==> src/rtl/lfsr_encrypt_engine_if.sv <==
// -----------------------------------------------------------------------------
// lfsr_encrypt_engine_if
//
// Purpose: bundles the launch handshake (req/ack) and the data-memory port of
// the LFSR encryption engine. The engine masters the memory port and answers
// the launch request, so it connects through the master modport. The
// processor/memory side (or a testbench) connects through the slave modport.
//
// Signals:
//   req        start request from the launcher, level sensitive
//   ack        run complete, held until req drops
//   mem_addr   8-bit data-memory address
//   mem_we     data-memory write enable
//   mem_wdata  8-bit write data
//   mem_rdata  8-bit read data, valid one cycle after mem_addr (sync read)
// -----------------------------------------------------------------------------
interface lfsr_encrypt_engine_if;
   logic       req;
   logic       ack;
   logic [7:0] mem_addr;
   logic       mem_we;
   logic [7:0] mem_wdata;
   logic [7:0] mem_rdata;

   modport master (
      input  req,
      input  mem_rdata,
      output ack,
      output mem_addr,
      output mem_we,
      output mem_wdata
   );

   modport slave (
      output req,
      output mem_rdata,
      input  ack,
      input  mem_addr,
      input  mem_we,
      input  mem_wdata
   );
endinterface

==> src/rtl/lfsr_encrypt_engine.sv <==
// -----------------------------------------------------------------------------
// lfsr_encrypt_engine
//
// Purpose: fixed-function LFSR encryptor. On a req launch it reads the three
// configuration bytes (pre_length at 61, taps at 62, seed at 63), then produces
// 64 ciphertext bytes at DM[64..127]. Plaintext byte i is a space when it falls
// in the pre-pad region or past the 61-byte message, otherwise DM[i-pre_length].
// Ciphertext is the low 7 plaintext bits XOR the 7-bit LFSR state, with even
// parity of those 7 bits placed in bit 7.
//
// Ports:
//   clk   system clock, all state changes on the rising edge
//   init  synchronous active-low reset (0 = reset)
//   bus   lfsr_encrypt_engine_if.master: req/ack handshake + data-memory port
//
// Timing: the edge that samples req in IDLE is E0. CFG0..CFG3 take four cycles,
// each byte takes a RD cycle (address out) and a WR cycle (write strobe), and
// ack rises one cycle after the FSM enters DONE, i.e. after edge E0+133.
// mem_wdata is formed combinationally in WR because the byte it encrypts only
// arrives on mem_rdata during that same cycle; outside WR it is forced to 0.
// -----------------------------------------------------------------------------
module lfsr_encrypt_engine (
   input logic                    clk,
   input logic                    init,
   lfsr_encrypt_engine_if.master  bus
);

   localparam logic [7:0] CFG_BASE = 8'd61;
   localparam logic [7:0] OUT_BASE = 8'd64;
   localparam logic [7:0] MSG_LAST = 8'd60;   // last valid message offset
   localparam logic [5:0] LAST_IDX = 6'd63;   // N_OUT - 1
   localparam logic [6:0] SPACE7   = 7'h20;

   typedef enum logic [2:0] {
      IDLE = 3'd0,
      CFG0 = 3'd1,
      CFG1 = 3'd2,
      CFG2 = 3'd3,
      CFG3 = 3'd4,
      RD   = 3'd5,
      WR   = 3'd6,
      DONE = 3'd7
   } state_t;

   state_t     state_r;
   logic [7:0] pre_len_r;
   logic [6:0] taps_r;
   logic [6:0] lfsr_r;
   logic [5:0] idx_r;
   logic       space_r;     // current byte is a pad space, mem_rdata ignored
   logic       ack_r;
   logic       we_r;
   logic [7:0] addr_r;

   logic [5:0] src_idx_s;   // byte index whose source is being resolved
   logic [8:0] src_s;       // {space, read address} for src_idx_s
   logic [6:0] seed_s;
   logic [6:0] plain_s;
   logic [6:0] cipher_s;
   logic [6:0] lfsr_next_s;
   logic [7:0] wdata_s;

   // Even parity over the 7 ciphertext bits.
   function automatic logic parity7(input logic [6:0] v);
      return ^v;
   endfunction

   // One Fibonacci-style LFSR step: shift left, feedback is XOR of tapped bits.
   function automatic logic [6:0] lfsr_step(input logic [6:0] s,
                                             input logic [6:0] taps);
      return {s[5:0], ^(s & taps)};
   endfunction

   // Resolves where plaintext byte idx comes from. The comparison is done
   // before the subtraction so idx - pre never wraps in 8 bits.
   function automatic logic [8:0] plain_src(input logic [5:0] idx,
                                             input logic [7:0] pre);
      logic [7:0] idx8;
      logic [7:0] diff;
      logic       space;
      idx8 = {2'b00, idx};
      if (idx8 < pre) begin
         space = 1'b1;
         diff  = 8'd0;
      end else begin
         diff  = idx8 - pre;
         space = (diff > MSG_LAST);
      end
      if (space) begin
         return {1'b1, 8'd0};
      end else begin
         return {1'b0, diff};
      end
   endfunction

   // Source lookup for the byte about to enter RD (byte 0 from CFG3, else next).
   always_comb begin
      src_idx_s = 6'd0;
      if (state_r == CFG3) begin
         src_idx_s = 6'd0;
      end else begin
         src_idx_s = idx_r + 6'd1;
      end
      src_s = plain_src(src_idx_s, pre_len_r);
   end

   // Seed capture with zero substitution (an all-zero LFSR would lock up).
   always_comb begin
      seed_s = bus.mem_rdata[6:0];
      if (bus.mem_rdata[6:0] == 7'd0) begin
         seed_s = 7'h01;
      end else begin
         seed_s = bus.mem_rdata[6:0];
      end
   end

   // Ciphertext for the byte in WR; bit 7 of the plaintext is dropped.
   always_comb begin
      plain_s     = bus.mem_rdata[6:0];
      lfsr_next_s = lfsr_step(lfsr_r, taps_r);
      if (space_r) begin
         plain_s = SPACE7;
      end else begin
         plain_s = bus.mem_rdata[6:0];
      end
      cipher_s = plain_s ^ lfsr_r;
      if (state_r == WR) begin
         wdata_s = {parity7(cipher_s), cipher_s};
      end else begin
         wdata_s = 8'd0;
      end
   end

   // Control FSM with registered handshake and memory-port outputs.
   always_ff @(posedge clk) begin
      if (!init) begin
         state_r   <= IDLE;
         ack_r     <= 1'b0;
         we_r      <= 1'b0;
         addr_r    <= 8'd0;
         pre_len_r <= 8'd0;
         taps_r    <= 7'd0;
         lfsr_r    <= 7'h01;
         idx_r     <= 6'd0;
         space_r   <= 1'b0;
      end else begin
         case (state_r)
            IDLE: begin
               ack_r <= 1'b0;
               we_r  <= 1'b0;
               if (bus.req) begin
                  state_r <= CFG0;
                  addr_r  <= CFG_BASE;
               end else begin
                  state_r <= IDLE;
               end
            end
            CFG0: begin
               addr_r  <= CFG_BASE + 8'd1;
               state_r <= CFG1;
            end
            CFG1: begin
               pre_len_r <= bus.mem_rdata;
               addr_r    <= CFG_BASE + 8'd2;
               state_r   <= CFG2;
            end
            CFG2: begin
               taps_r  <= bus.mem_rdata[6:0];
               state_r <= CFG3;
            end
            CFG3: begin
               lfsr_r  <= seed_s;
               idx_r   <= 6'd0;
               space_r <= src_s[8];
               addr_r  <= src_s[7:0];
               state_r <= RD;
            end
            RD: begin
               we_r    <= 1'b1;
               addr_r  <= OUT_BASE + {2'b00, idx_r};
               state_r <= WR;
            end
            WR: begin
               we_r   <= 1'b0;
               lfsr_r <= lfsr_next_s;
               if (idx_r == LAST_IDX) begin
                  state_r <= DONE;
               end else begin
                  idx_r   <= idx_r + 6'd1;
                  space_r <= src_s[8];
                  addr_r  <= src_s[7:0];
                  state_r <= RD;
               end
            end
            DONE: begin
               // ack drops on the same edge that sees req low; a held req
               // keeps the engine parked here so a run never restarts by itself.
               if (!bus.req) begin
                  ack_r   <= 1'b0;
                  state_r <= IDLE;
               end else begin
                  ack_r   <= 1'b1;
                  state_r <= DONE;
               end
            end
            default: begin
               state_r <= IDLE;
               ack_r   <= 1'b0;
               we_r    <= 1'b0;
            end
         endcase
      end
   end

   assign bus.ack       = ack_r;
   assign bus.mem_we    = we_r;
   assign bus.mem_addr  = addr_r;
   assign bus.mem_wdata = wdata_s;

endmodule

==> src/flat_wrapper.sv <==
// flat-port wrapper written by rule: the top's interface ports become plain ports
module lfsr_encrypt_engine_flat 
  (clk, init, bus_req, bus_mem_rdata, bus_ack, bus_mem_addr, bus_mem_we, bus_mem_wdata);
  lfsr_encrypt_engine_if bus_i ();
  input logic clk;
  input logic init;
  input wire logic [$bits(bus_i.req)-1:0] bus_req;
  input wire logic [$bits(bus_i.mem_rdata)-1:0] bus_mem_rdata;
  output wire logic [$bits(bus_i.ack)-1:0] bus_ack;
  output wire logic [$bits(bus_i.mem_addr)-1:0] bus_mem_addr;
  output wire logic [$bits(bus_i.mem_we)-1:0] bus_mem_we;
  output wire logic [$bits(bus_i.mem_wdata)-1:0] bus_mem_wdata;
  assign bus_i.req = bus_req;
  assign bus_i.mem_rdata = bus_mem_rdata;
  assign bus_ack = bus_i.ack;
  assign bus_mem_addr = bus_i.mem_addr;
  assign bus_mem_we = bus_i.mem_we;
  assign bus_mem_wdata = bus_i.mem_wdata;
  lfsr_encrypt_engine u_core (.clk(clk), .init(init), .bus(bus_i));
endmodule
==> config.mk <==
export PLATFORM = asap7
export DESIGN_NAME = lfsr_encrypt_engine_flat
export DESIGN_NICKNAME = d
export VERILOG_FILES = /design/src/rtl/lfsr_encrypt_engine_if.sv /design/src/rtl/lfsr_encrypt_engine.sv /design/src/flat_wrapper.sv
export SDC_FILE = /design/constraint.sdc
export NUM_CORES = 1
export LEC_CHECK = 0
export ABC_AREA = 1
export BUFFER_PORTS_ARGS = -buffer_cell BUFx2_ASAP7_75t_R
export CAP_MARGIN = 15
export CORE_MARGIN = 1
export CORE_UTILIZATION = 45
export CORNER = BC
export DETAILED_ROUTE_END_ITERATION = 7
export SETUP_SLACK_MARGIN = 20.0
export SLEW_MARGIN = 10
export SYNTH_ARGS = -nofsm -noshare
export SYNTH_HDL_FRONTEND = slang
export SYNTH_SLANG_ARGS = --single-unit
==> constraint.sdc <==
# times in ps, capacitances in fF
create_clock -name clk -period 420 [get_ports clk]
set_clock_uncertainty 20 [all_clocks]
set_input_delay 42 -clock clk [delete_from_list [all_inputs] [get_ports clk]]
set_output_delay 42 -clock clk [all_outputs]
set_load 1 [all_outputs]
==> asap7_excerpts/config.mk <==
# Excerpt of asap7/config.mk
# The design's config.mk overrides what is set with ?=.
export DONT_USE_CELLS          = *x1p*_ASAP7* *xp*_ASAP7*
export DONT_USE_CELLS          += SDF* ICG*
export IO_PLACER_H             ?= M4
export IO_PLACER_V             ?= M5
export PLACE_DENSITY ?= 0.60
export MIN_ROUTING_LAYER       ?= M2
export MIN_CLK_ROUTING_LAYER   ?= M4
export MAX_ROUTING_LAYER       ?= M7
==> asap7_excerpts/tech.lef <==
# Excerpt of asap7/lef/asap7_tech_1x_201209.lef
LAYER M1
  TYPE ROUTING ;
  DIRECTION VERTICAL ;
  PITCH 0.036 ;
  WIDTH 0.018 ;
END M1
LAYER M2
  TYPE ROUTING ;
  DIRECTION HORIZONTAL ;
  WIDTH 0.018 ;
  PITCH 0.045 0.036 ;
END M2
LAYER M3
  TYPE ROUTING ;
  DIRECTION VERTICAL ;
  PITCH 0.036 ;
  WIDTH 0.018 ;
END M3
LAYER M4
  TYPE ROUTING ;
  DIRECTION HORIZONTAL ;
  PITCH 0.048 ;
  WIDTH 0.024 ;
END M4
LAYER M5
  TYPE ROUTING ;
  DIRECTION VERTICAL ;
  PITCH 0.048 ;
  WIDTH 0.024 ;
END M5
LAYER M6
  TYPE ROUTING ;
  DIRECTION HORIZONTAL ;
  PITCH 0.064 ;
  WIDTH 0.032 ;
END M6
LAYER M7
  TYPE ROUTING ;
  DIRECTION VERTICAL ;
  PITCH 0.064 ;
  WIDTH 0.032 ;
  TYPE ROUTING ;
  DIRECTION VERTICAL ;
END M7
# Excerpt of asap7/lef/asap7sc7p5t_28_R_1x_220121a.lef
SITE asap7sc7p5t
  CLASS CORE ;
  SIZE 0.054 BY 0.270 ;
END asap7sc7p5t
==> asap7_excerpts/setRC.tcl <==
# Excerpt of asap7/setRC.tcl
# Resistance in kohm and capacitance in fF, per um of wire. Final timing uses extracted values instead.
set_layer_rc -layer M2 -resistance 4.62311E-02 -capacitance 1.84542E-01
set_layer_rc -layer M3 -resistance 3.63251E-02 -capacitance 1.53955E-01
set_layer_rc -layer M4 -resistance 2.03083E-02 -capacitance 1.89434E-01
set_layer_rc -layer M5 -resistance 1.93005E-02 -capacitance 1.71593E-01
set_layer_rc -layer M6 -resistance 1.18619E-02 -capacitance 1.76146E-01
set_layer_rc -layer M7 -resistance 1.25311E-02 -capacitance 1.47030E-01
set_wire_rc -signal -resistance 3.23151E-02 -capacitance 1.73323E-01
set_wire_rc -clock -resistance 5.13971E-02 -capacitance 1.44549E-01
==> asap7_excerpts/cells.lib <==
/* Parts of the Liberty data used for synthesis and timing (excerpt, values as in the source).
   Cells: for some kinds of gate, the type with the most instances after synthesis of the first run.
   Some cells of the worst setup path after layout of the first run are included. Some of that
   path's arcs have their delay table, with only the index points near the path's slews and loads.
   Units and nominal conditions, the same in each file, are given once. Other cells, attributes and
   tables are omitted. */
/* asap7/lib/NLDM/asap7sc7p5t_AO_RVT_FF_nldm_211120.lib.gz */
library (asap7sc7p5t_AO_RVT_FF_nldm_211120) {
  delay_model : table_lookup;
  capacitive_load_unit (1,ff);
  leakage_power_unit : "1pW";
  time_unit : "1ps";
  voltage_unit : "1V";
  nom_temperature : 0;
  nom_voltage : 0.77;
  operating_conditions (PVT_0P77V_0C) {
    process : 1;
    temperature : 0;
    voltage : 0.77;
  }
  lu_table_template (delay_template_7x7_x1) {
    variable_1 : input_net_transition;
    variable_2 : total_output_net_capacitance;
  }
  cell (AOI21x1_ASAP7_75t_R) {
    area : 0.11664;
    pin (Y) {
      direction : output;
      function : "(!A1 * !B) + (!A2 * !B)";
      timing () {
        related_pin : "A2";
        timing_sense : negative_unate;
        timing_type : combinational;
        cell_rise (delay_template_7x7_x1) {
          index_1 ("10, 20");
          index_2 ("0.36, 0.72, 1.44, 2.88, 5.76, 11.52");
          values ( \
            "7.76555, 8.77546, 10.6628, 14.3608, 21.6687, 36.3202", \
            "9.39493, 10.5845, 12.7651, 16.7629, 24.143, 38.7732" \
          );
        }
      }
    }
    pin (A1) {
      direction : input;
      capacitance : 1.23979;
    }
    pin (A2) {
      direction : input;
      capacitance : 1.08977;
    }
    pin (B) {
      direction : input;
      capacitance : 1.24162;
    }
  }
}
/* asap7/lib/NLDM/asap7sc7p5t_INVBUF_RVT_FF_nldm_220122.lib.gz */
library (asap7sc7p5t_INVBUF_RVT_FF_nldm_211120) {
  lu_table_template (delay_template_7x7_x1) {
    variable_1 : input_net_transition;
    variable_2 : total_output_net_capacitance;
  }
  cell (INVx1_ASAP7_75t_R) {
    area : 0.04374;
    leakage_power () {
      value : 32.6162;
    }
    pin (Y) {
      direction : output;
      function : "!A";
    }
    pin (A) {
      direction : input;
      capacitance : 0.683716;
    }
  }
  cell (INVx4_ASAP7_75t_R) {
    area : 0.08748;
    pin (Y) {
      direction : output;
      function : "!A";
      timing () {
        related_pin : "A";
        timing_sense : negative_unate;
        timing_type : combinational;
        cell_fall (delay_template_7x7_x1) {
          index_1 ("20, 40, 80");
          index_2 ("5.76, 11.52");
          values ( \
            "9.94438, 14.2799", \
            "12.7233, 18.5092", \
            "16.0549, 23.7121" \
          );
        }
      }
    }
    pin (A) {
      direction : input;
      capacitance : 2.5933;
    }
  }
}
/* asap7/lib/NLDM/asap7sc7p5t_OA_RVT_FF_nldm_211120.lib.gz */
library (asap7sc7p5t_OA_RVT_FF_nldm_211120) {
  lu_table_template (delay_template_7x7_x1) {
    variable_1 : input_net_transition;
    variable_2 : total_output_net_capacitance;
  }
  cell (OAI21x1_ASAP7_75t_R) {
    area : 0.11664;
    pin (Y) {
      direction : output;
      function : "(!A1 * !A2) + (!B)";
      timing () {
        related_pin : "A2";
        timing_sense : negative_unate;
        timing_type : combinational;
        cell_rise (delay_template_7x7_x1) {
          index_1 ("5, 10, 20");
          index_2 ("0.72, 1.44");
          values ( \
            "7.62249, 9.5004", \
            "8.79694, 10.7015", \
            "10.6223, 12.7978" \
          );
        }
      }
    }
    pin (A1) {
      direction : input;
      capacitance : 1.23921;
    }
    pin (A2) {
      direction : input;
      capacitance : 1.07892;
    }
    pin (B) {
      direction : input;
      capacitance : 1.37889;
    }
  }
}
/* asap7/lib/NLDM/asap7sc7p5t_SIMPLE_RVT_FF_nldm_211120.lib.gz */
library (asap7sc7p5t_SIMPLE_RVT_FF_nldm_250407) {
  lu_table_template (delay_template_7x7) {
    variable_1 : input_net_transition;
    variable_2 : total_output_net_capacitance;
  }
  cell (AND2x2_ASAP7_75t_R) {
    area : 0.08748;
    pin (Y) {
      direction : output;
      function : "(A * B)";
      timing () {
        related_pin : "A";
        timing_sense : positive_unate;
        timing_type : combinational;
        cell_fall (delay_template_7x7) {
          index_1 ("20, 40, 80");
          index_2 ("1.44, 2.88");
          values ( \
            "19.8157, 22.0731", \
            "25.0816, 27.4386", \
            "32.54, 35.0937" \
          );
        }
      }
    }
    pin (A) {
      direction : input;
      capacitance : 0.565527;
    }
    pin (B) {
      direction : input;
      capacitance : 0.577011;
    }
  }
  cell (NOR2x1_ASAP7_75t_R) {
    area : 0.08748;
    cell_leakage_power : 45.8729;
    leakage_power () {
      value : 45.8729;
    }
    pin (Y) {
      direction : output;
      function : "(!A * !B)";
    }
    pin (A) {
      direction : input;
      capacitance : 1.08944;
    }
    pin (B) {
      direction : input;
      capacitance : 1.10419;
    }
  }
  cell (NOR2x2_ASAP7_75t_R) {
    area : 0.1458;
    pin (Y) {
      direction : output;
      function : "(!A * !B)";
      timing () {
        related_pin : "B";
        timing_sense : negative_unate;
        timing_type : combinational;
        cell_fall (delay_template_7x7) {
          index_1 ("10, 20, 40");
          index_2 ("1.44, 2.88, 5.76, 11.52, 23.04");
          values ( \
            "7.20706, 9.18673, 12.7118, 19.545, 33.0224", \
            "8.93499, 11.553, 15.7468, 22.679, 36.2024", \
            "11.2469, 14.6501, 20.1329, 28.7236, 42.6161" \
          );
        }
      }
    }
    pin (A) {
      direction : input;
      capacitance : 2.10831;
    }
    pin (B) {
      direction : input;
      capacitance : 2.22658;
    }
  }
}
/* asap7/lib/NLDM/asap7sc7p5t_SEQ_RVT_FF_nldm_220123.lib */
library (asap7sc7p5t_SEQ_RVT_FF_nldm_220123) {
  cell (DFFHQNx1_ASAP7_75t_R) {
    area : 0.2916;
    leakage_power () {
      value : 150.698;
    }
    pin (QN) {
      direction : output;
      function : "IQN";
    }
    pin (CLK) {
      direction : input;
      capacitance : 0.52201;
    }
    pin (D) {
      direction : input;
      capacitance : 0.62135;
    }
    ff (IQN,IQNN) {
      clocked_on : "CLK";
      next_state : "!D";
    }
  }
}
---- Word-level counts from Yosys, hierarchy flattened ----
Cells that the tools add are included.
word-level totals
  register bits after elaboration ......... 42
  word-level logic and storage cells ...... 59
operators by class
  $add $sub $neg .......................... 3
  $lt $le $gt $ge ......................... 2
  equal/unequal tests ..................... 10
  mux-type cells .......................... 22
  bitwise gates (word level) .............. 2
  reduce and logical (&&, ||, !) cells .... 11
operators by type and width
  operator                                                       number
  one-hot mux 8 bit (6 select lines)                             1
  2-to-1 mux 8 bit                                               4
  one-hot mux 3 bit (8 select lines)                             1
  2-to-1 mux 7 bit                                               2
  one-hot mux 7 bit (2 select lines)                             1
  parity 7 bit                                                   2
  == test 3 bit, second input constant                           4
  2-to-1 mux 6 bit                                               2
  one-hot mux 6 bit (2 select lines)                             1
  2-to-1 mux 9 bit                                               1
  adder 7 x 6 -> 8 bit, first input constant                     1
  greater-than comparator 8 x 6 -> 1 bit, second input constant  1
  less-than comparator 6 x 8 -> 1 bit                            1
  subtractor 6 x 8 -> 8 bit                                      1
  AND 7 bit                                                      1
  logical NOT 7 bit                                              1
  bitwise XOR 7 bit                                              1
  adder 6 x 1 -> 6 bit, second input constant                    1
  == test 3 x 2 -> 1 bit, second input constant                  2
  == test 6 bit, second input constant                           1
  one-hot mux 1 bit (2 select lines)                             3
  nonzero test 2 bit                                             3
  nonzero test 6 bit                                             1
  2-to-1 mux 1 bit                                               4
  8 further kinds                                                9

---- Logic depth before layout (Yosys ltp) ----
Gate-level depths: netlist of the first run.
  word-level depth ........................ 8
  gate-level depth with buffers ........... 15
  mapped depth without buffers ............ 14

---- Worst setup path after synthesis of the first run ----
OpenSTA, ideal clock, no wires.
  kind .................................... reg-to-reg
  from .................................... register u_core.idx_r[0]
  to ...................................... register u_core.addr_r[0], in the netlist u_core.bus.mem_addr[0]
  arrival time ............................ 240.0 ps
  data required time ...................... 384.8 ps
  path slack .............................. 144.8 ps
  stages on the path, launching flop included .. 14
  period minus slack after synthesis ...... 275.2 ps
  path through ............................ DFFHQNx1 BUFx6f NOR2x2 NAND2x2 INVx1 NOR2x1 NAND2x1 XOR2x2 NAND2x1 OAI21x1 XNOR2x2 AOI21x1 NAND2x1 AOI21x1
on the way
  longest elaborated chain between the ends .. 8
  elaborated cells on any way between the ends .. 14
ends and longest elaborated chain
  what                                    line                        text
  start, declared                         lfsr_encrypt_engine.sv:49   logic [5:0] idx_r;
  start signal, assigned                  lfsr_encrypt_engine.sv:189  idx_r <= idx_r + 6'd1;
  adder 6 x 1 -> 6 bit                    lfsr_encrypt_engine.sv:102  src_idx_s = idx_r + 6'd1;
  2-to-1 mux 6 bit                        lfsr_encrypt_engine.sv:99   if (state_r == CFG3) begin
  subtractor 6 x 8 -> 8 bit               lfsr_encrypt_engine.sv:86   diff = idx8 - pre;
  greater-than comparator 8 x 6 -> 1 bit  lfsr_encrypt_engine.sv:87   space = (diff > MSG_LAST);
  2-to-1 mux 1 bit                        lfsr_encrypt_engine.sv:82   if (idx8 < pre) begin
  2-to-1 mux 9 bit                        lfsr_encrypt_engine.sv:89   if (space) begin
  2-to-1 mux 8 bit                        lfsr_encrypt_engine.sv:186  if (idx_r == LAST_IDX) begin
  one-hot mux 8 bit (6 select lines)      lfsr_encrypt_engine.sv:147  case (state_r)
  end signal, assigned                    lfsr_encrypt_engine.sv:159  addr_r <= CFG_BASE + 8'd1;
  end signal, assigned                    lfsr_encrypt_engine.sv:164  addr_r <= CFG_BASE + 8'd2;
  end signal, assigned                    lfsr_encrypt_engine.sv:191  addr_r <= src_s[7:0];
  end, declared                           lfsr_encrypt_engine.sv:53   logic [7:0] addr_r;
Several ways; a longest one is shown, not always the timed one. The select of a mux whose other input is x is not followed.
A chain may end at the register's enable or synchronous reset.

---- Final worst setup path of the first run ----
  from .................................... register u_core.state_r[0]
  to ...................................... register u_core.addr_r[4], in the netlist u_core.bus.mem_addr[4]
on the way
  longest elaborated chain between the ends .. 8
  elaborated cells on any way between the ends .. 19
ends and longest elaborated chain
  what                                    line                                                   text
  start, declared                         lfsr_encrypt_engine.sv:45                              state_t state_r;
  start signal, assigned                  lfsr_encrypt_engine.sv:137                             state_r <= IDLE;
  start signal, assigned                  lfsr_encrypt_engine.sv:152                             state_r <= CFG0;
  start signal, assigned                  lfsr_encrypt_engine.sv:155                             state_r <= IDLE;
  == test 3 bit                           lfsr_encrypt_engine.sv:99, lfsr_encrypt_engine.sv:147
  2-to-1 mux 6 bit                        lfsr_encrypt_engine.sv:99
  subtractor 6 x 8 -> 8 bit               lfsr_encrypt_engine.sv:86
  greater-than comparator 8 x 6 -> 1 bit  lfsr_encrypt_engine.sv:87
  2-to-1 mux 1 bit                        lfsr_encrypt_engine.sv:82
  2-to-1 mux 9 bit                        lfsr_encrypt_engine.sv:89
  2-to-1 mux 8 bit                        lfsr_encrypt_engine.sv:186
  one-hot mux 8 bit (6 select lines)      lfsr_encrypt_engine.sv:147
Several ways; a longest one is shown, not always the timed one. The select of a mux whose other input is x is not followed.

---- The excerpt's cells in the synthesized netlist of the first run ----
instances and area
  library cell                   number  total area (µm²)
  INVx1                          54      2.362
  DFFHQNx1                       41      11.956
  NOR2x1                         38      3.324
  AOI21x1                        18      2.100
  AND2x2                         17      1.487
  OAI21x1                        12      1.400
  NOR2x2                         4       0.583
  INVx4                          1       0.087
  types not in the excerpt (24)  168     18.473
  total                          353     41.772

---- Worst setup path after layout of the first run, arc by arc ----
Extracted parasitics: loads include the wires, and delays are computed at the effective capacitance, not at the whole load.
start of the path
  kind .................................... reg-to-reg
  clock arrival at the launching flip-flop .. 40.3 ps
arc by arc
  library cell  pins       edge in and out  input wire delay (ps)  slew at the input (ps)  load capacitance (fF)  arc delay (ps)
  DFFHQNx1      CLK to QN  rise to fall     0.0                    29.4                    8.04                   61.7
  INVx3         A to Y     fall to rise     1.4                    51.8                    3.60                   15.2
  NOR2x2        B to Y     rise to fall     0.2                    18.9                    17.29                  27.9
  NAND2x2       B to Y     fall to rise     1.1                    56.0                    20.39                  47.5
  INVx4         A to Y     rise to fall     4.1                    76.7                    6.82                   17.0
  NOR2x2        A to Y     fall to rise     0.4                    23.9                    3.46                   13.3
  NOR2x2        B to Y     rise to fall     0.3                    16.0                    2.58                   10.0
  INVx2         A to Y     fall to rise     0.3                    15.7                    1.31                   7.1
  AOI21x1       A1 to Y    rise to fall     0.1                    8.2                     4.66                   15.0
  AND2x2        A to Y     fall to fall     0.2                    29.2                    1.78                   22.8
  OAI21x1       A2 to Y    fall to rise     0.1                    8.6                     1.17                   9.6
  NOR2x1        A to Y     rise to fall     0.1                    15.2                    1.18                   10.9
  AOI21x1       A2 to Y    fall to rise     0.1                    11.9                    8.59                   28.7
  NAND2x1       B to Y     rise to fall     0.8                    56.3                    1.23                   12.2
  AOI21x1       A2 to Y    fall to rise     0.1                    17.1                    0.66                   9.9
at the end point
  arrival time ............................ 358.4 ps
  data required time ...................... 431.6 ps
  path slack .............................. 73.2 ps

==> flow_summary.html, run 1 <==
<table>
<tr><th>Metric</th><th>Value</th></tr>
<tr><th colspan="2">Status</th></tr>
<tr><td>Outcome</td><td>finished clean</td></tr>
<tr><th colspan="2">Global routing</th></tr>
<tr><td>Vias in the first global route</td><td>2625</td></tr>
<tr><td>Maximum number of pins on one net before global-route repair</td><td>34</td></tr>
<tr><td>Global Route M4 Usage</td><td>2.542%</td></tr>
<tr><td>Global-route track usage on M2</td><td>15.76%</td></tr>
<tr><td>M3 Usage GRT</td><td>14.02%</td></tr>
<tr><td>Congestion Overflow GR</td><td>0</td></tr>
<tr><td>Wire length of the first global-routing pass</td><td>1220 µm</td></tr>
<tr><td>Highest-utilization routing layer at the global route stage</td><td>M2</td></tr>
<tr><td>Total routing usage reported by global routing</td><td>7.005%</td></tr>
<tr><th colspan="2">Placed design</th></tr>
<tr><td>Final weighted congestion of routability-driven global placement</td><td>0.5531</td></tr>
<tr><td>Placed wire-length estimate after detailed placement</td><td>573.6 µm</td></tr>
<tr><td>PortBufs</td><td>27</td></tr>
<tr><td>Post-Place Setup Slack</td><td>76.07 ps</td></tr>
<tr><td>DP Area</td><td>44.47 µm²</td></tr>
<tr><th colspan="2">STA</th></tr>
<tr><td>Finish-stage setup viols</td><td>0</td></tr>
<tr><td>Final Hold Vio Count</td><td>0</td></tr>
<tr><td>Post-Route Hold Slack</td><td>2.333 ps</td></tr>
<tr><td>Shortest period the worst path allows</td><td>346.8 ps</td></tr>
<tr><td>Worst slew margin relative to its limit</td><td>65.16%</td></tr>
<tr><td>Final critical-path setup slack</td><td>73.20 ps</td></tr>
<tr><td>Slew at the pin closest to its max-slew limit</td><td>111.5 ps</td></tr>
<tr><td>Fin Setup TNS</td><td>0 ps</td></tr>
<tr><td>Max-slew violation count</td><td>0</td></tr>
<tr><td>Setup repair after global routing missed its margin</td><td>false</td></tr>
<tr><td>Timing-limited maximum frequency</td><td>2.883 GHz</td></tr>
<tr><td>Part of the cycle the worst path needs</td><td>82.57%</td></tr>
<tr><th colspan="2">Yosys</th></tr>
<tr><td>Yosys top cell area share</td><td>28.62%</td></tr>
<tr><td>Cell variety after synth</td><td>32</td></tr>
<tr><td>Number of nets in the synthesized netlist</td><td>364</td></tr>
<tr><td>Most area-hungry cell type in the Yosys netlist</td><td>DFFHQNx1_ASAP7_75t_R</td></tr>
<tr><td>Post-Synthesis Cell Area</td><td>41.77 µm²</td></tr>
<tr><td>Predominant post-synthesis flop cell</td><td>DFFHQNx1_ASAP7_75t_R</td></tr>
<tr><td>Async SR Flop Fraction</td><td>0%</td></tr>
<tr><td>Synthesis warning total</td><td>1</td></tr>
<tr><td>Proportion of synthesized chip area in sequential cells</td><td>28.62%</td></tr>
<tr><td>Post-synthesis cell count</td><td>353</td></tr>
<tr><td>Most common cell in the synthesized netlist</td><td>INVx1_ASAP7_75t_R</td></tr>
<tr><td>Number of register bits inferred by synthesis</td><td>41</td></tr>
<tr><td>Average size of a mapped cell</td><td>0.1183 µm²</td></tr>
<tr><td>Leading post-synthesis cells by cell area</td><td>DFFHQNx1_ASAP7_75t_R (29%), NOR2x1_ASAP7_75t_R (8.0%), NAND2x1_ASAP7_75t_R (7.5%), XOR2x2_ASAP7_75t_R (6.9%), INVx1_ASAP7_75t_R (5.7%)</td></tr>
<tr><td>Leading cell types by count after synthesis</td><td>INVx1_ASAP7_75t_R (54), DFFHQNx1_ASAP7_75t_R (41), NOR2x1_ASAP7_75t_R (38), NAND2x1_ASAP7_75t_R (36)</td></tr>
<tr><th colspan="2">Die</th></tr>
<tr><td>Std-Cell Core Area</td><td>90.32 µm²</td></tr>
<tr><td>Boundary Pins</td><td>29</td></tr>
<tr><td>Effective utilization at floorplan</td><td>46.25%</td></tr>
<tr><td>Row cnt</td><td>35</td></tr>
<tr><td>Die Area</td><td>135.4 µm²</td></tr>
<tr><td>Die span in y</td><td>11.63 µm</td></tr>
<tr><td>Die width</td><td>11.63 µm</td></tr>
<tr><th colspan="2">Clock tree</th></tr>
<tr><td>Total setup buffers inserted after CTS</td><td>0</td></tr>
<tr><td>Depth of the CTS H-tree</td><td>2</td></tr>
<tr><td>Num CTS Buffers</td><td>5</td></tr>
<tr><td>Root Buffer Master</td><td>BUFx2_ASAP7_75t_R</td></tr>
<tr><td>Post-cts hold buffer count</td><td>0</td></tr>
<tr><td>Count of clock tree sinks</td><td>41</td></tr>
<tr><td>Clock slew seen by the registers of the worst setup and hold paths</td><td>29 ps</td></tr>
<tr><td>Source-to-sink clock delay at the later pin of the worst-skew pair</td><td>40 ps</td></tr>
<tr><td>CTS tree</td><td>built</td></tr>
<tr><td>Number of buffers on the longest clock path</td><td>2</td></tr>
<tr><td>Post-CTS Resized</td><td>0</td></tr>
<tr><th colspan="2">Worst setup path</th></tr>
<tr><td>Cells along the critical path</td><td>INVx3 &gt; NOR2x2 &gt; NAND2x2 &gt; INVx4 &gt; NOR2x2 &gt; NOR2x2 &gt; INVx2 &gt; AOI21x1 &gt; AND2x2 &gt; OAI21x1 &gt; NOR2x1 &gt; AOI21x1 &gt; NAND2x1 &gt; AOI21x1</td></tr>
<tr><td>Critical path capture point type</td><td>register</td></tr>
<tr><td>Cell with the largest stage delay on the worst path</td><td>DFFHQNx1_ASAP7_75t_R</td></tr>
<tr><td>Data required time at the worst endpoint</td><td>432 ps</td></tr>
<tr><td>Setup CP Type</td><td>register to register</td></tr>
<tr><td>Worst reg2reg path depth</td><td>14</td></tr>
<tr><td>CP max stage delay</td><td>62 ps</td></tr>
<tr><td>Worst-path maximum fanout</td><td>16</td></tr>
<tr><td>Kind of launch point of the worst setup path</td><td>register</td></tr>
<tr><td>Arrival time worst endpoint</td><td>358 ps</td></tr>
<tr><th colspan="2">Cells and area</th></tr>
<tr><td>Area of all placed cells without fillers</td><td>45.10 µm²</td></tr>
<tr><td>Filler cell count</td><td>522</td></tr>
<tr><td>Number of diodes added for antenna fixing</td><td>0</td></tr>
<tr><td>Footprint of the flip-flops and latches</td><td>11.96 µm²</td></tr>
<tr><td>Final-stage net count</td><td>383</td></tr>
<tr><td>Layout Area Growth over Synthesis</td><td>7.957%</td></tr>
<tr><td>Multi-input gate area</td><td>25.88 µm²</td></tr>
<tr><td>Share of layout cells above drive strength 1</td><td>32.98%</td></tr>
<tr><th colspan="2">Route</th></tr>
<tr><td>Average wire length per cell after detail routing</td><td>1.688 µm</td></tr>
<tr><td>Antenna-violating nets left</td><td>0</td></tr>
<tr><td>Number of vias in the routed layout</td><td>2737</td></tr>
<tr><td>Number of search-and-repair iterations in the first detailed-routing pass</td><td>4</td></tr>
<tr><td>Per-cell via count in the routed design</td><td>6.178</td></tr>
<tr><td>Residual DRC</td><td>0</td></tr>
<tr><td>Count of routing violations after the opening detailed-route iteration</td><td>51</td></tr>
<tr><td>Final routed wirelength across all metal layers</td><td>748 µm</td></tr>
<tr><th colspan="2">Job</th></tr>
<tr><td>Max-cap violations</td><td>0</td></tr>
<tr><th colspan="2">Worst hold path</th></tr>
<tr><td>Class of the most critical hold timing path</td><td>input port to register</td></tr>
<tr><td>WHS Path Cells</td><td>2</td></tr>
<tr><th colspan="2">Power and ir drop</th></tr>
<tr><td>Power per Cell Area</td><td>6423 nW/µm²</td></tr>
<tr><td>Lkg Pwr</td><td>29.85 nW</td></tr>
<tr><td>Worst voltage drop across the vdd grid</td><td>1.877 mV</td></tr>
</table>
-- final timing paths --
kind,slack (ps),to,startpoint
hold / removal,2,u_core.state_r[2],bus_req
setup / recovery,73,u_core.bus.mem_addr[4],u_core.state_r[0]
setup reg to reg,73,u_core.bus.mem_addr[4],u_core.state_r[0]
hold reg to reg,26,u_core.bus.mem_addr[2],u_core.bus.mem_addr[2]
-- registers in the layout, indices dropped and copies added (netlist names) --
| register | cells |
|---|---|
| u_core.state_r | 3 |
| u_core.bus.ack | 1 |
| u_core.taps_r | 7 |
| u_core.pre_len_r | 8 |
| u_core.idx_r | 6 |
| u_core.bus.mem_addr | 7 |
| u_core.bus.mem_we | 1 |
| u_core.space_r | 1 |
| u_core.lfsr_r | 7 |
-- layout make-up --
| cell class | instances | share of cell area (%) |
|---|---|---|
| Clock inverter | 1 | 0.1617 |
| Timing Repair Buffer | 27 | 4.365 |
| Tie cell | 1 | 0.09699 |
| Sequential cell | 41 | 26.51 |
| Multi-Input combinational cell | 239 | 57.39 |
| Clock buffer | 7 | 1.229 |
| Inverter | 57 | 5.723 |
| Tap cell | 70 | 4.526 |
-- cells in the final DEF (no fill, tap or decap), types with 3 or more instances in the layout --
cell                  count
AND2x2_ASAP7_75t_R       17
NAND2x1_ASAP7_75t_R      36
AND3x1_ASAP7_75t_R       12
XOR2x2_ASAP7_75t_R       18
OAI22x1_ASAP7_75t_R       4
OA211x2_ASAP7_75t_R      19
DFFHQNx1_ASAP7_75t_R     41
NOR2x2_ASAP7_75t_R        4
AO32x1_ASAP7_75t_R        3
AO21x1_ASAP7_75t_R       19
AOI21x1_ASAP7_75t_R      18
INVx1_ASAP7_75t_R        54
NAND3x1_ASAP7_75t_R       3
OA21x2_ASAP7_75t_R       15
NOR2x1_ASAP7_75t_R       38
OAI21x1_ASAP7_75t_R      12
XNOR2x2_ASAP7_75t_R       8
BUFx2_ASAP7_75t_R        33
-- through the flow --
step | total power [mW] | instances | util [%]
floorplan | 0.2112 | 353 | -
global placement | 0.2188 | 435 | 49.23
detailed placement | 0.2189 | 435 | 49.23
CTS | 0.2917 | 443 | 49.93
global route | 0.2982 | 443 | 49.93
finish | 0.2897 | 443 | 49.93
-- cell families (layout without fill, tap and decap cells) --
family,after synthesis,after routing,synth area share (%)
other,1,1,0.1047
buffers and inverters,72,92,9.319
and+or+nand+nor,119,119,27.02
AOI/OAI and AO/OA,93,93,24.54
DFF,41,41,28.62
xor gates and xnor gates,27,27,10.40
-- power by group --
| part | switching [mW] | internal, mW | total, mW |
|---|---|---|---|
| registers | 0.00437 | 0.152 | 0.157 |
| clock network | 0.0508 | 0.0263 | 0.0770 |
| logic | 0.0299 | 0.0262 | 0.0561 |
| total | 0.0850 | 0.205 | 0.290 |
-- metal layers --
metal / routed length, µm / up-vias
M7: 0 / -
M6: 0 / 0
M5: 13 / 0
M4: 58 / 14
M3: 364 / 105
M2: 311 / 1448
M1: - / 1170
-- worst max-delay path, delay by kind of cell (launching register included) --
family	cells	cell delay, ps
AOI/OAI and AO/OA	4	63
DFF	1	62
and+or+nand+nor	7	145
buffers and inverters	3	39
Power figures use the tool's default switching activity.
==> run 2: changes to the inputs <==
ABC_AREA = 0   (was 1)
clock period = 360 ps   (was 420 ps; I/O delays follow)
==> flow_summary.html, run 2 <==
<table>
<tr><th>Metric</th><th>Value</th></tr>
<tr><th colspan="2">Power and ir drop</th></tr>
<tr><td>Worst voltage drop across the vdd grid</td><td>4.261 mV</td></tr>
<tr><td>Switching component of the power</td><td>0.1377 mW</td></tr>
<tr><td>Internal Pwr Total</td><td>0.3216 mW</td></tr>
<tr><td>Fraction of power spent switching nets</td><td>29.98%</td></tr>
<tr><td>Relative contribution of the clock network to total power</td><td>27.6%</td></tr>
<tr><td>Lkg Pwr</td><td>30.41 nW</td></tr>
<tr><td>Flop pwr share</td><td>43.7%</td></tr>
<tr><td>Power per Cell Area</td><td>10130 nW/µm²</td></tr>
<tr><td>Gate power share</td><td>28.8%</td></tr>
<tr><th colspan="2">Route</th></tr>
<tr><td>Residual DRC</td><td>0</td></tr>
<tr><td>Antenna-violating nets left</td><td>0</td></tr>
<tr><td>Number of search-and-repair iterations in the first detailed-routing pass</td><td>3</td></tr>
<tr><td>Per-cell via count in the routed design</td><td>7.213</td></tr>
<tr><td>Count of routing violations after the opening detailed-route iteration</td><td>67</td></tr>
<tr><td>Number of vias in the routed layout</td><td>3015</td></tr>
<tr><td>Final routed wirelength across all metal layers</td><td>802 µm</td></tr>
<tr><td>Average wire length per cell after detail routing</td><td>1.919 µm</td></tr>
<tr><th colspan="2">Cells and area</th></tr>
<tr><td>Max reg flops</td><td>8</td></tr>
<tr><td>Register with the most flip-flops</td><td>u_core.pre_len_r</td></tr>
<tr><td>Share of layout cells above drive strength 1</td><td>45.69%</td></tr>
<tr><td>Number of diodes added for antenna fixing</td><td>0</td></tr>
<tr><td>Most frequent cells in the layout</td><td>DFFHQNx1_ASAP7_75t_R (41), OA211x2_ASAP7_75t_R (36), BUFx2_ASAP7_75t_R (36)</td></tr>
<tr><td>Final-stage net count</td><td>358</td></tr>
<tr><td>Final Instance Count excl. Fillers</td><td>418</td></tr>
<tr><td>Leading cell type in the layout, fill and taps excluded</td><td>DFFHQNx1_ASAP7_75t_R</td></tr>
<tr><td>Layout Area Growth over Synthesis</td><td>8.669%</td></tr>
<tr><th colspan="2">Yosys</th></tr>
<tr><td>Post-synthesis cell count</td><td>330</td></tr>
<tr><td>Leading post-synthesis cells by cell area</td><td>DFFHQNx1_ASAP7_75t_R (29%), XNOR2x2_ASAP7_75t_R (10%), OA211x2_ASAP7_75t_R (10%), NAND2x1_ASAP7_75t_R (6.7%), AO21x1_ASAP7_75t_R (4.4%)</td></tr>
<tr><td>Most common cell in the synthesized netlist</td><td>DFFHQNx1_ASAP7_75t_R</td></tr>
<tr><td>Number of register bits inferred by synthesis</td><td>41</td></tr>
<tr><td>Number of nets in the synthesized netlist</td><td>341</td></tr>
<tr><td>Proportion of synthesized chip area in sequential cells</td><td>28.66%</td></tr>
<tr><td>Yosys top cell area share</td><td>28.66%</td></tr>
<tr><td>Most area-hungry cell type in the Yosys netlist</td><td>DFFHQNx1_ASAP7_75t_R</td></tr>
<tr><td>Leading cell types by count after synthesis</td><td>DFFHQNx1_ASAP7_75t_R (41), OA211x2_ASAP7_75t_R (36), NAND2x1_ASAP7_75t_R (32), XNOR2x2_ASAP7_75t_R (27), BUFx2_ASAP7_75t_R (24)</td></tr>
<tr><td>Average size of a mapped cell</td><td>0.1264 µm²</td></tr>
<tr><td>Cell variety after synth</td><td>31</td></tr>
<tr><td>Async SR Flop Fraction</td><td>0%</td></tr>
<tr><td>Post-Synthesis Cell Area</td><td>41.71 µm²</td></tr>
<tr><td>Predominant post-synthesis flop cell</td><td>DFFHQNx1_ASAP7_75t_R</td></tr>
<tr><td>Synthesis warning total</td><td>1</td></tr>
<tr><th colspan="2">Worst setup path</th></tr>
<tr><td>Data required time at the worst endpoint</td><td>381 ps</td></tr>
<tr><td>Cell with the largest stage delay on the worst path</td><td>DFFHQNx1_ASAP7_75t_R</td></tr>
<tr><td>Setup CP Type</td><td>register to register</td></tr>
<tr><td>Critical path capture point type</td><td>register</td></tr>
<tr><td>Cells along the critical path</td><td>OR3x2 &gt; OA211x2 &gt; OR2x2 &gt; OA31x2 &gt; XOR2x2 &gt; AO211x2 &gt; AOI211x1 &gt; AO221x1 &gt; OA211x2</td></tr>
<tr><td>Arrival time worst endpoint</td><td>346 ps</td></tr>
<tr><td>CP max stage delay</td><td>59 ps</td></tr>
<tr><td>Worst-path maximum fanout</td><td>7</td></tr>
<tr><td>Kind of launch point of the worst setup path</td><td>register</td></tr>
<tr><td>Most Frequent Cell on Critical Path</td><td>OA211x2_ASAP7_75t_R</td></tr>
<tr><th colspan="2">Global routing</th></tr>
<tr><td>Maximum number of pins on one net before global-route repair</td><td>36</td></tr>
<tr><td>Vias in the first global route</td><td>2716</td></tr>
<tr><td>Total routing usage reported by global routing</td><td>7.332%</td></tr>
<tr><td>Congestion Overflow GR</td><td>0</td></tr>
<tr><td>Wire length of the first global-routing pass</td><td>1285 µm</td></tr>
<tr><th colspan="2">Die</th></tr>
<tr><td>Die span in y</td><td>11.63 µm</td></tr>
<tr><td>Effective utilization at floorplan</td><td>46.18%</td></tr>
<tr><td>Std-Cell Core Area</td><td>90.32 µm²</td></tr>
<tr><td>Die width</td><td>11.63 µm</td></tr>
<tr><td>Die Area</td><td>135.2 µm²</td></tr>
<tr><td>Row cnt</td><td>35</td></tr>
<tr><td>Boundary Pins</td><td>29</td></tr>
<tr><th colspan="2">Placed design</th></tr>
<tr><td>Cell total after placement</td><td>406</td></tr>
<tr><td>Placed wire-length estimate after detailed placement</td><td>602.4 µm</td></tr>
<tr><td>Final weighted congestion of routability-driven global placement</td><td>0.5702</td></tr>
<tr><td>Post-Place Setup Slack</td><td>33.30 ps</td></tr>
<tr><td>PortBufs</td><td>27</td></tr>
<tr><th colspan="2">STA</th></tr>
<tr><td>Part of the cycle the worst path needs</td><td>90.25%</td></tr>
<tr><td>Worst slew margin relative to its limit</td><td>66.97%</td></tr>
<tr><td>Setup repair after global routing missed its margin</td><td>false</td></tr>
<tr><td>Timing-limited maximum frequency</td><td>3.078 GHz</td></tr>
<tr><td>Final Hold Vio Count</td><td>0</td></tr>
<tr><td>Slew at the pin closest to its max-slew limit</td><td>105.7 ps</td></tr>
<tr><td>Finish-stage setup viols</td><td>0</td></tr>
<tr><td>Fin Setup TNS</td><td>0 ps</td></tr>
<tr><td>Final critical-path setup slack</td><td>35.10 ps</td></tr>
<tr><td>Max-slew violation count</td><td>0</td></tr>
<tr><td>Shortest period the worst path allows</td><td>324.9 ps</td></tr>
<tr><th colspan="2">Clock tree</th></tr>
<tr><td>Clock slew seen by the registers of the worst setup and hold paths</td><td>33 ps</td></tr>
<tr><td>Number of buffers on the longest clock path</td><td>2</td></tr>
<tr><td>Source-to-sink clock delay at the later pin of the worst-skew pair</td><td>42 ps</td></tr>
<tr><td>Root Buffer Master</td><td>BUFx2_ASAP7_75t_R</td></tr>
<tr><td>Num CTS Buffers</td><td>5</td></tr>
<tr><td>Depth of the CTS H-tree</td><td>2</td></tr>
<tr><td>CTS tree</td><td>built</td></tr>
<tr><td>Total setup buffers inserted after CTS</td><td>0</td></tr>
<tr><td>Post-CTS Resized</td><td>0</td></tr>
<tr><td>Count of clock tree sinks</td><td>41</td></tr>
<tr><th colspan="2">Status</th></tr>
<tr><td>Outcome</td><td>finished clean</td></tr>
<tr><th colspan="2">Worst hold path</th></tr>
<tr><td>Class of the most critical hold timing path</td><td>input port to register</td></tr>
<tr><th colspan="2">Job</th></tr>
<tr><td>Max-cap violations</td><td>0</td></tr>
</table>
## run 2: path summary, 6_finish.rpt
kind	depth (start not counted)	slack (ps)	to	from
worst min register to register	3	29	u_core.bus.mem_addr[6]	u_core.bus.mem_addr[6]
worst max register to register	9	35	u_core.bus.mem_addr[4]	u_core.idx_r[1]
worst min-delay path	2	1	u_core.taps_r[2]	bus_mem_rdata[2]
worst max-delay path	9	35	u_core.bus.mem_addr[4]	u_core.idx_r[1]
## run 2: cell families after synthesis
logic type	synth area share, %
AO/OA/AOI/OAI	28.98
AND/OR/NAND/NOR	21.39
flip-flops	28.66
other	0.1049
buffers and inverters	7.864
XOR/XNOR	12.69
adder cells (fa/ha/maj)	0.3146
## run 2: critical path: cells and delay by family (launching register included)
family,cells,cell delay (ps)
simple gates,2,54
flops,1,59
compound gates,6,160
xor+xnor,1,30
## run 2: metal layers
layer  part of all wire [%]  global-route usage (%)  up-vias  wire, µm
M7                        0                       0        -         0
M6                        0                       0        0         0
M5                      2.1                   1.745        0        17
M4                      7.7                   1.744       21        62
M3                       46                   13.80      134       371
M2                       44                   18.44     1683       350
M1                        -                       -     1177         -
## run 2: final cells by class
cell class	instances	area, µm²
fillers	483	44.99
multi-input cells	237	26.43
flip-flops and latches	41	11.96
repair buffers	38	2.872
well taps	70	2.041
inverters	23	1.006
clock buffers	6	0.8019
clock inverters	2	0.1750
tie cells	1	0.04374
## run 2: metrics by stage
| stage | util (%) | cell area, µm² | power (mW) | hold slack (ps) |
|---|---|---|---|---|
| floorplan | - | 41.71 | 0.3241 | 25.86 |
| global placement | 48.78 | 44.06 | 0.3378 | 27.26 |
| detailed placement | 48.78 | 44.06 | 0.3385 | 27.15 |
| finish | 50.19 | 45.33 | 0.4594 | 1.119 |
| global route | 50.19 | 45.33 | 0.4709 | 0.6454 |
| CTS | 50.19 | 45.33 | 0.4606 | 0.8693 |
## run 2: power groups by stage
stage	logic, mW	clock network (mW)	registers, mW
after detailed placement	0.131	0	0.207
final	0.132	0.127	0.201
after floorplan	0.122	0	0.202
after CTS	0.132	0.128	0.201
after global routing	0.138	0.131	0.202
after global placement	0.130	0	0.207
## run 2: timing repair
item,in CTS,in global routing
hold buffers,4,0
endpoints found under the setup margin,0,0
endpoints found under the hold margin,6,0
==> run 3: changes to the inputs <==
CTS_BUF_LIST = BUFx4_ASAP7_75t_R BUFx8_ASAP7_75t_R   (was not set)
==> flow_summary.html, run 3 (synthesized netlist as in run 2, its figures left out) <==
<table>
<tr><th>Metric</th><th>Value</th></tr>
<tr><th colspan="2">Status</th></tr>
<tr><td>Outcome</td><td>finished clean</td></tr>
<tr><th colspan="2">Placed design</th></tr>
<tr><td>Cell total after placement</td><td>406</td></tr>
<tr><td>PortBufs</td><td>27</td></tr>
<tr><td>Placed wire-length estimate after detailed placement</td><td>602.4 µm</td></tr>
<tr><td>DP Area</td><td>44.06 µm²</td></tr>
<tr><td>Final weighted congestion of routability-driven global placement</td><td>0.5702</td></tr>
<tr><th colspan="2">Die</th></tr>
<tr><td>Std-Cell Core Area</td><td>90.32 µm²</td></tr>
<tr><td>Effective utilization at floorplan</td><td>46.18%</td></tr>
<tr><td>Row cnt</td><td>35</td></tr>
<tr><td>Die span in y</td><td>11.63 µm</td></tr>
<tr><td>Boundary Pins</td><td>29</td></tr>
<tr><td>Die Area</td><td>135.2 µm²</td></tr>
<tr><td>Die width</td><td>11.63 µm</td></tr>
<tr><th colspan="2">Cells and area</th></tr>
<tr><td>Number of diodes added for antenna fixing</td><td>0</td></tr>
<tr><td>Most frequent cells in the layout</td><td>DFFHQNx1_ASAP7_75t_R (41), OA211x2_ASAP7_75t_R (36), NAND2x1_ASAP7_75t_R (32), BUFx2_ASAP7_75t_R (32), XNOR2x2_ASAP7_75t_R (27)</td></tr>
<tr><td>Share of layout cells above drive strength 1</td><td>45.85%</td></tr>
<tr><td>Leading cell type in the layout, fill and taps excluded</td><td>DFFHQNx1_ASAP7_75t_R</td></tr>
<tr><td>Layout Area Growth over Synthesis</td><td>8.355%</td></tr>
<tr><td>Max reg flops</td><td>8</td></tr>
<tr><td>Filler cell count</td><td>486</td></tr>
<tr><td>Area of all placed cells without fillers</td><td>45.20 µm²</td></tr>
<tr><td>Final-stage net count</td><td>359</td></tr>
<tr><td>Final Instance Count excl. Fillers</td><td>419</td></tr>
<tr><td>Register with the most flip-flops</td><td>u_core.pre_len_r</td></tr>
<tr><th colspan="2">Clock tree</th></tr>
<tr><td>Root Buffer Master</td><td>BUFx4_ASAP7_75t_R</td></tr>
<tr><td>Source-to-sink clock delay at the later pin of the worst-skew pair</td><td>43 ps</td></tr>
<tr><td>Total setup buffers inserted after CTS</td><td>0</td></tr>
<tr><td>Count of clock tree sinks</td><td>41</td></tr>
<tr><td>Number of buffers on the longest clock path</td><td>2</td></tr>
<tr><td>Depth of the CTS H-tree</td><td>2</td></tr>
<tr><td>Num CTS Buffers</td><td>5</td></tr>
<tr><td>Clock slew seen by the registers of the worst setup and hold paths</td><td>21 ps</td></tr>
<tr><td>CTS tree</td><td>built</td></tr>
<tr><th colspan="2">Route</th></tr>
<tr><td>Average wire length per cell after detail routing</td><td>1.924 µm</td></tr>
<tr><td>Residual DRC</td><td>0</td></tr>
<tr><td>Count of routing violations after the opening detailed-route iteration</td><td>90</td></tr>
<tr><td>Per-cell via count in the routed design</td><td>7.191</td></tr>
<tr><td>Number of search-and-repair iterations in the first detailed-routing pass</td><td>3</td></tr>
<tr><td>Final routed wirelength across all metal layers</td><td>806 µm</td></tr>
<tr><td>Number of vias in the routed layout</td><td>3013</td></tr>
<tr><td>Antenna-violating nets left</td><td>0</td></tr>
<tr><th colspan="2">STA</th></tr>
<tr><td>Fin Setup TNS</td><td>0 ps</td></tr>
<tr><td>Post-Route Hold Slack</td><td>0.6722 ps</td></tr>
<tr><td>Setup repair after global routing missed its margin</td><td>false</td></tr>
<tr><td>Slew at the pin closest to its max-slew limit</td><td>105.3 ps</td></tr>
<tr><td>Shortest period the worst path allows</td><td>322.8 ps</td></tr>
<tr><td>Worst slew margin relative to its limit</td><td>67.10%</td></tr>
<tr><td>Part of the cycle the worst path needs</td><td>89.66%</td></tr>
<tr><td>Max-slew violation count</td><td>0</td></tr>
<tr><td>Final Hold Vio Count</td><td>0</td></tr>
<tr><td>Finish-stage setup viols</td><td>0</td></tr>
<tr><td>Timing-limited maximum frequency</td><td>3.098 GHz</td></tr>
<tr><th colspan="2">Power and ir drop</th></tr>
<tr><td>Internal Pwr Total</td><td>0.3005 mW</td></tr>
<tr><td>Flop pwr share</td><td>45.8%</td></tr>
<tr><td>Lkg Pwr</td><td>30.22 nW</td></tr>
<tr><td>Relative contribution of the clock network to total power</td><td>24.0%</td></tr>
<tr><td>Power per Cell Area</td><td>9693 nW/µm²</td></tr>
<tr><td>Worst voltage drop across the vdd grid</td><td>2.677 mV</td></tr>
<tr><td>Post-layout power</td><td>0.4381 mW</td></tr>
<tr><td>Switching component of the power</td><td>0.1376 mW</td></tr>
<tr><td>Gate power share</td><td>30.2%</td></tr>
<tr><td>Fraction of power spent switching nets</td><td>31.41%</td></tr>
<tr><th colspan="2">Global routing</th></tr>
<tr><td>Total routing usage reported by global routing</td><td>7.358%</td></tr>
<tr><td>Global Route M4 Usage</td><td>1.744%</td></tr>
<tr><td>M3 Usage GRT</td><td>13.80%</td></tr>
<tr><td>Wire length of the first global-routing pass</td><td>1287 µm</td></tr>
<tr><td>Maximum number of pins on one net before global-route repair</td><td>36</td></tr>
<tr><td>Highest-utilization routing layer at the global route stage</td><td>M2</td></tr>
<tr><td>Global-route track usage on M2</td><td>18.41%</td></tr>
<tr><td>Vias in the first global route</td><td>2724</td></tr>
<tr><td>Congestion Overflow GR</td><td>0</td></tr>
<tr><th colspan="2">Worst setup path</th></tr>
<tr><td>Critical path capture point type</td><td>register</td></tr>
<tr><td>Setup CP Type</td><td>register to register</td></tr>
<tr><td>Cells along the critical path</td><td>OR3x2 &gt; OA211x2 &gt; OR2x2 &gt; OA31x2 &gt; XOR2x2 &gt; AO211x2 &gt; AOI211x1 &gt; AO221x1 &gt; OA211x2</td></tr>
<tr><td>Capture instance of the worst register-to-register path</td><td>u_core.bus.mem_addr[4]</td></tr>
<tr><td>Worst reg2reg path depth</td><td>9</td></tr>
<tr><td>Most Frequent Cell on Critical Path</td><td>OA211x2_ASAP7_75t_R</td></tr>
<tr><td>CP max stage delay</td><td>56 ps</td></tr>
<tr><td>Arrival time worst endpoint</td><td>345 ps</td></tr>
<tr><td>WP buf/inv</td><td>0</td></tr>
<tr><td>Worst-path maximum fanout</td><td>7</td></tr>
<tr><td>Cell depth of the worst setup path</td><td>9</td></tr>
<tr><td>Critical R2R Launch</td><td>u_core.idx_r[1]</td></tr>
<tr><td>Dominant delay contributor by cell family on the critical path</td><td>compound AO/OA/AOI/OAI gates</td></tr>
<tr><td>Cell with the largest stage delay on the worst path</td><td>DFFHQNx1_ASAP7_75t_R</td></tr>
<tr><td>Kind of launch point of the worst setup path</td><td>register</td></tr>
<tr><td>Setup slack on the worst flop-to-flop path</td><td>37 ps</td></tr>
<tr><td>Data required time at the worst endpoint</td><td>382 ps</td></tr>
<tr><th colspan="2">Worst hold path</th></tr>
<tr><td>Class of the most critical hold timing path</td><td>input port to register</td></tr>
<tr><td>Critical hold path startpoint</td><td>bus_mem_rdata[1]</td></tr>
<tr><td>End point of the most critical hold path</td><td>u_core.taps_r[1]</td></tr>
<tr><td>WHS Path Cells</td><td>2</td></tr>
<tr><th colspan="2">Job</th></tr>
<tr><td>Max-cap violations</td><td>0</td></tr>
</table>
-- run 3: cell count changes in the layout (fill, tap and decap cells not counted) --
cell	change
BUFx2_ASAP7_75t_R	-4
BUFx4_ASAP7_75t_R	+5
INVx4_ASAP7_75t_R	+1
BUFx24_ASAP7_75t_R	-1
-- run 3: per-stage QoR --
stage | setup WS [ps] | utilization, %
2_1_floorplan | 50.03 | -
3_3_place_gp | 36.94 | 48.78
3_5_place_dp | 33.30 | 48.78
4_1_cts | 37.77 | 50.04
5_1_grt | 29.40 | 50.04
6_report | 37.23 | 50.04
-- run 3: metal layers --
| layer | vias to the layer above | wire, µm |
|---|---|---|
| M6 | 0 | 0 |
| M4 | 23 | 52 |
| M1 | 1179 | - |
| M5 | 0 | 19 |
| M3 | 119 | 378 |
| M7 | - | 0 |
| M2 | 1692 | 356 |
-- run 3: repair_timing --
item | in CTS | in global routing
resized for setup | 0 | 0
hold endpoints to repair | 8 | 0
hold buffers | 5 | 0
-- run 3: worst max-delay path by stage --
stage                                        end            start
after floorplan           u_core.bus.mem_addr[4]  u_core.idx_r[1]
after global placement    u_core.bus.mem_addr[4]  u_core.idx_r[1]
after detailed placement  u_core.bus.mem_addr[4]  u_core.idx_r[1]
after CTS                 u_core.bus.mem_addr[4]  u_core.idx_r[1]
after global routing      u_core.bus.mem_addr[4]  u_core.idx_r[1]
final                     u_core.bus.mem_addr[4]  u_core.idx_r[1]
-- run 3: cell type report --
class | instances | area, µm² | share of cell area (%)
clock inverters | 3 | 0.2624 | 0.5806
inverters | 23 | 1.006 | 2.226
flip-flops and latches | 41 | 11.96 | 26.45
multi-input cells | 237 | 26.43 | 58.48
clock buffers | 5 | 0.5103 | 1.129
repair buffers | 39 | 2.945 | 6.516
well taps | 70 | 2.041 | 4.516
tie cells | 1 | 0.04374 | 0.09677
-- run 3: power groups by stage --
stage | logic [mW] | clock network (mW) | registers, mW
2_1_floorplan | 0.122 | 0 | 0.202
3_3_place_gp | 0.130 | 0 | 0.207
3_5_place_dp | 0.131 | 0 | 0.207
4_1_cts | 0.133 | 0.107 | 0.201
5_1_grt | 0.138 | 0.110 | 0.201
6_report | 0.132 | 0.105 | 0.200
-- run 3: worst register-to-register path, delay by kind of cell, from the launching register on --
kind / cells / stage delay, ps
flip-flops: 1 / 56
XOR/XNOR: 1 / 31
AND/OR/NAND/NOR: 2 / 54
AO/OA/AOI/OAI: 6 / 161
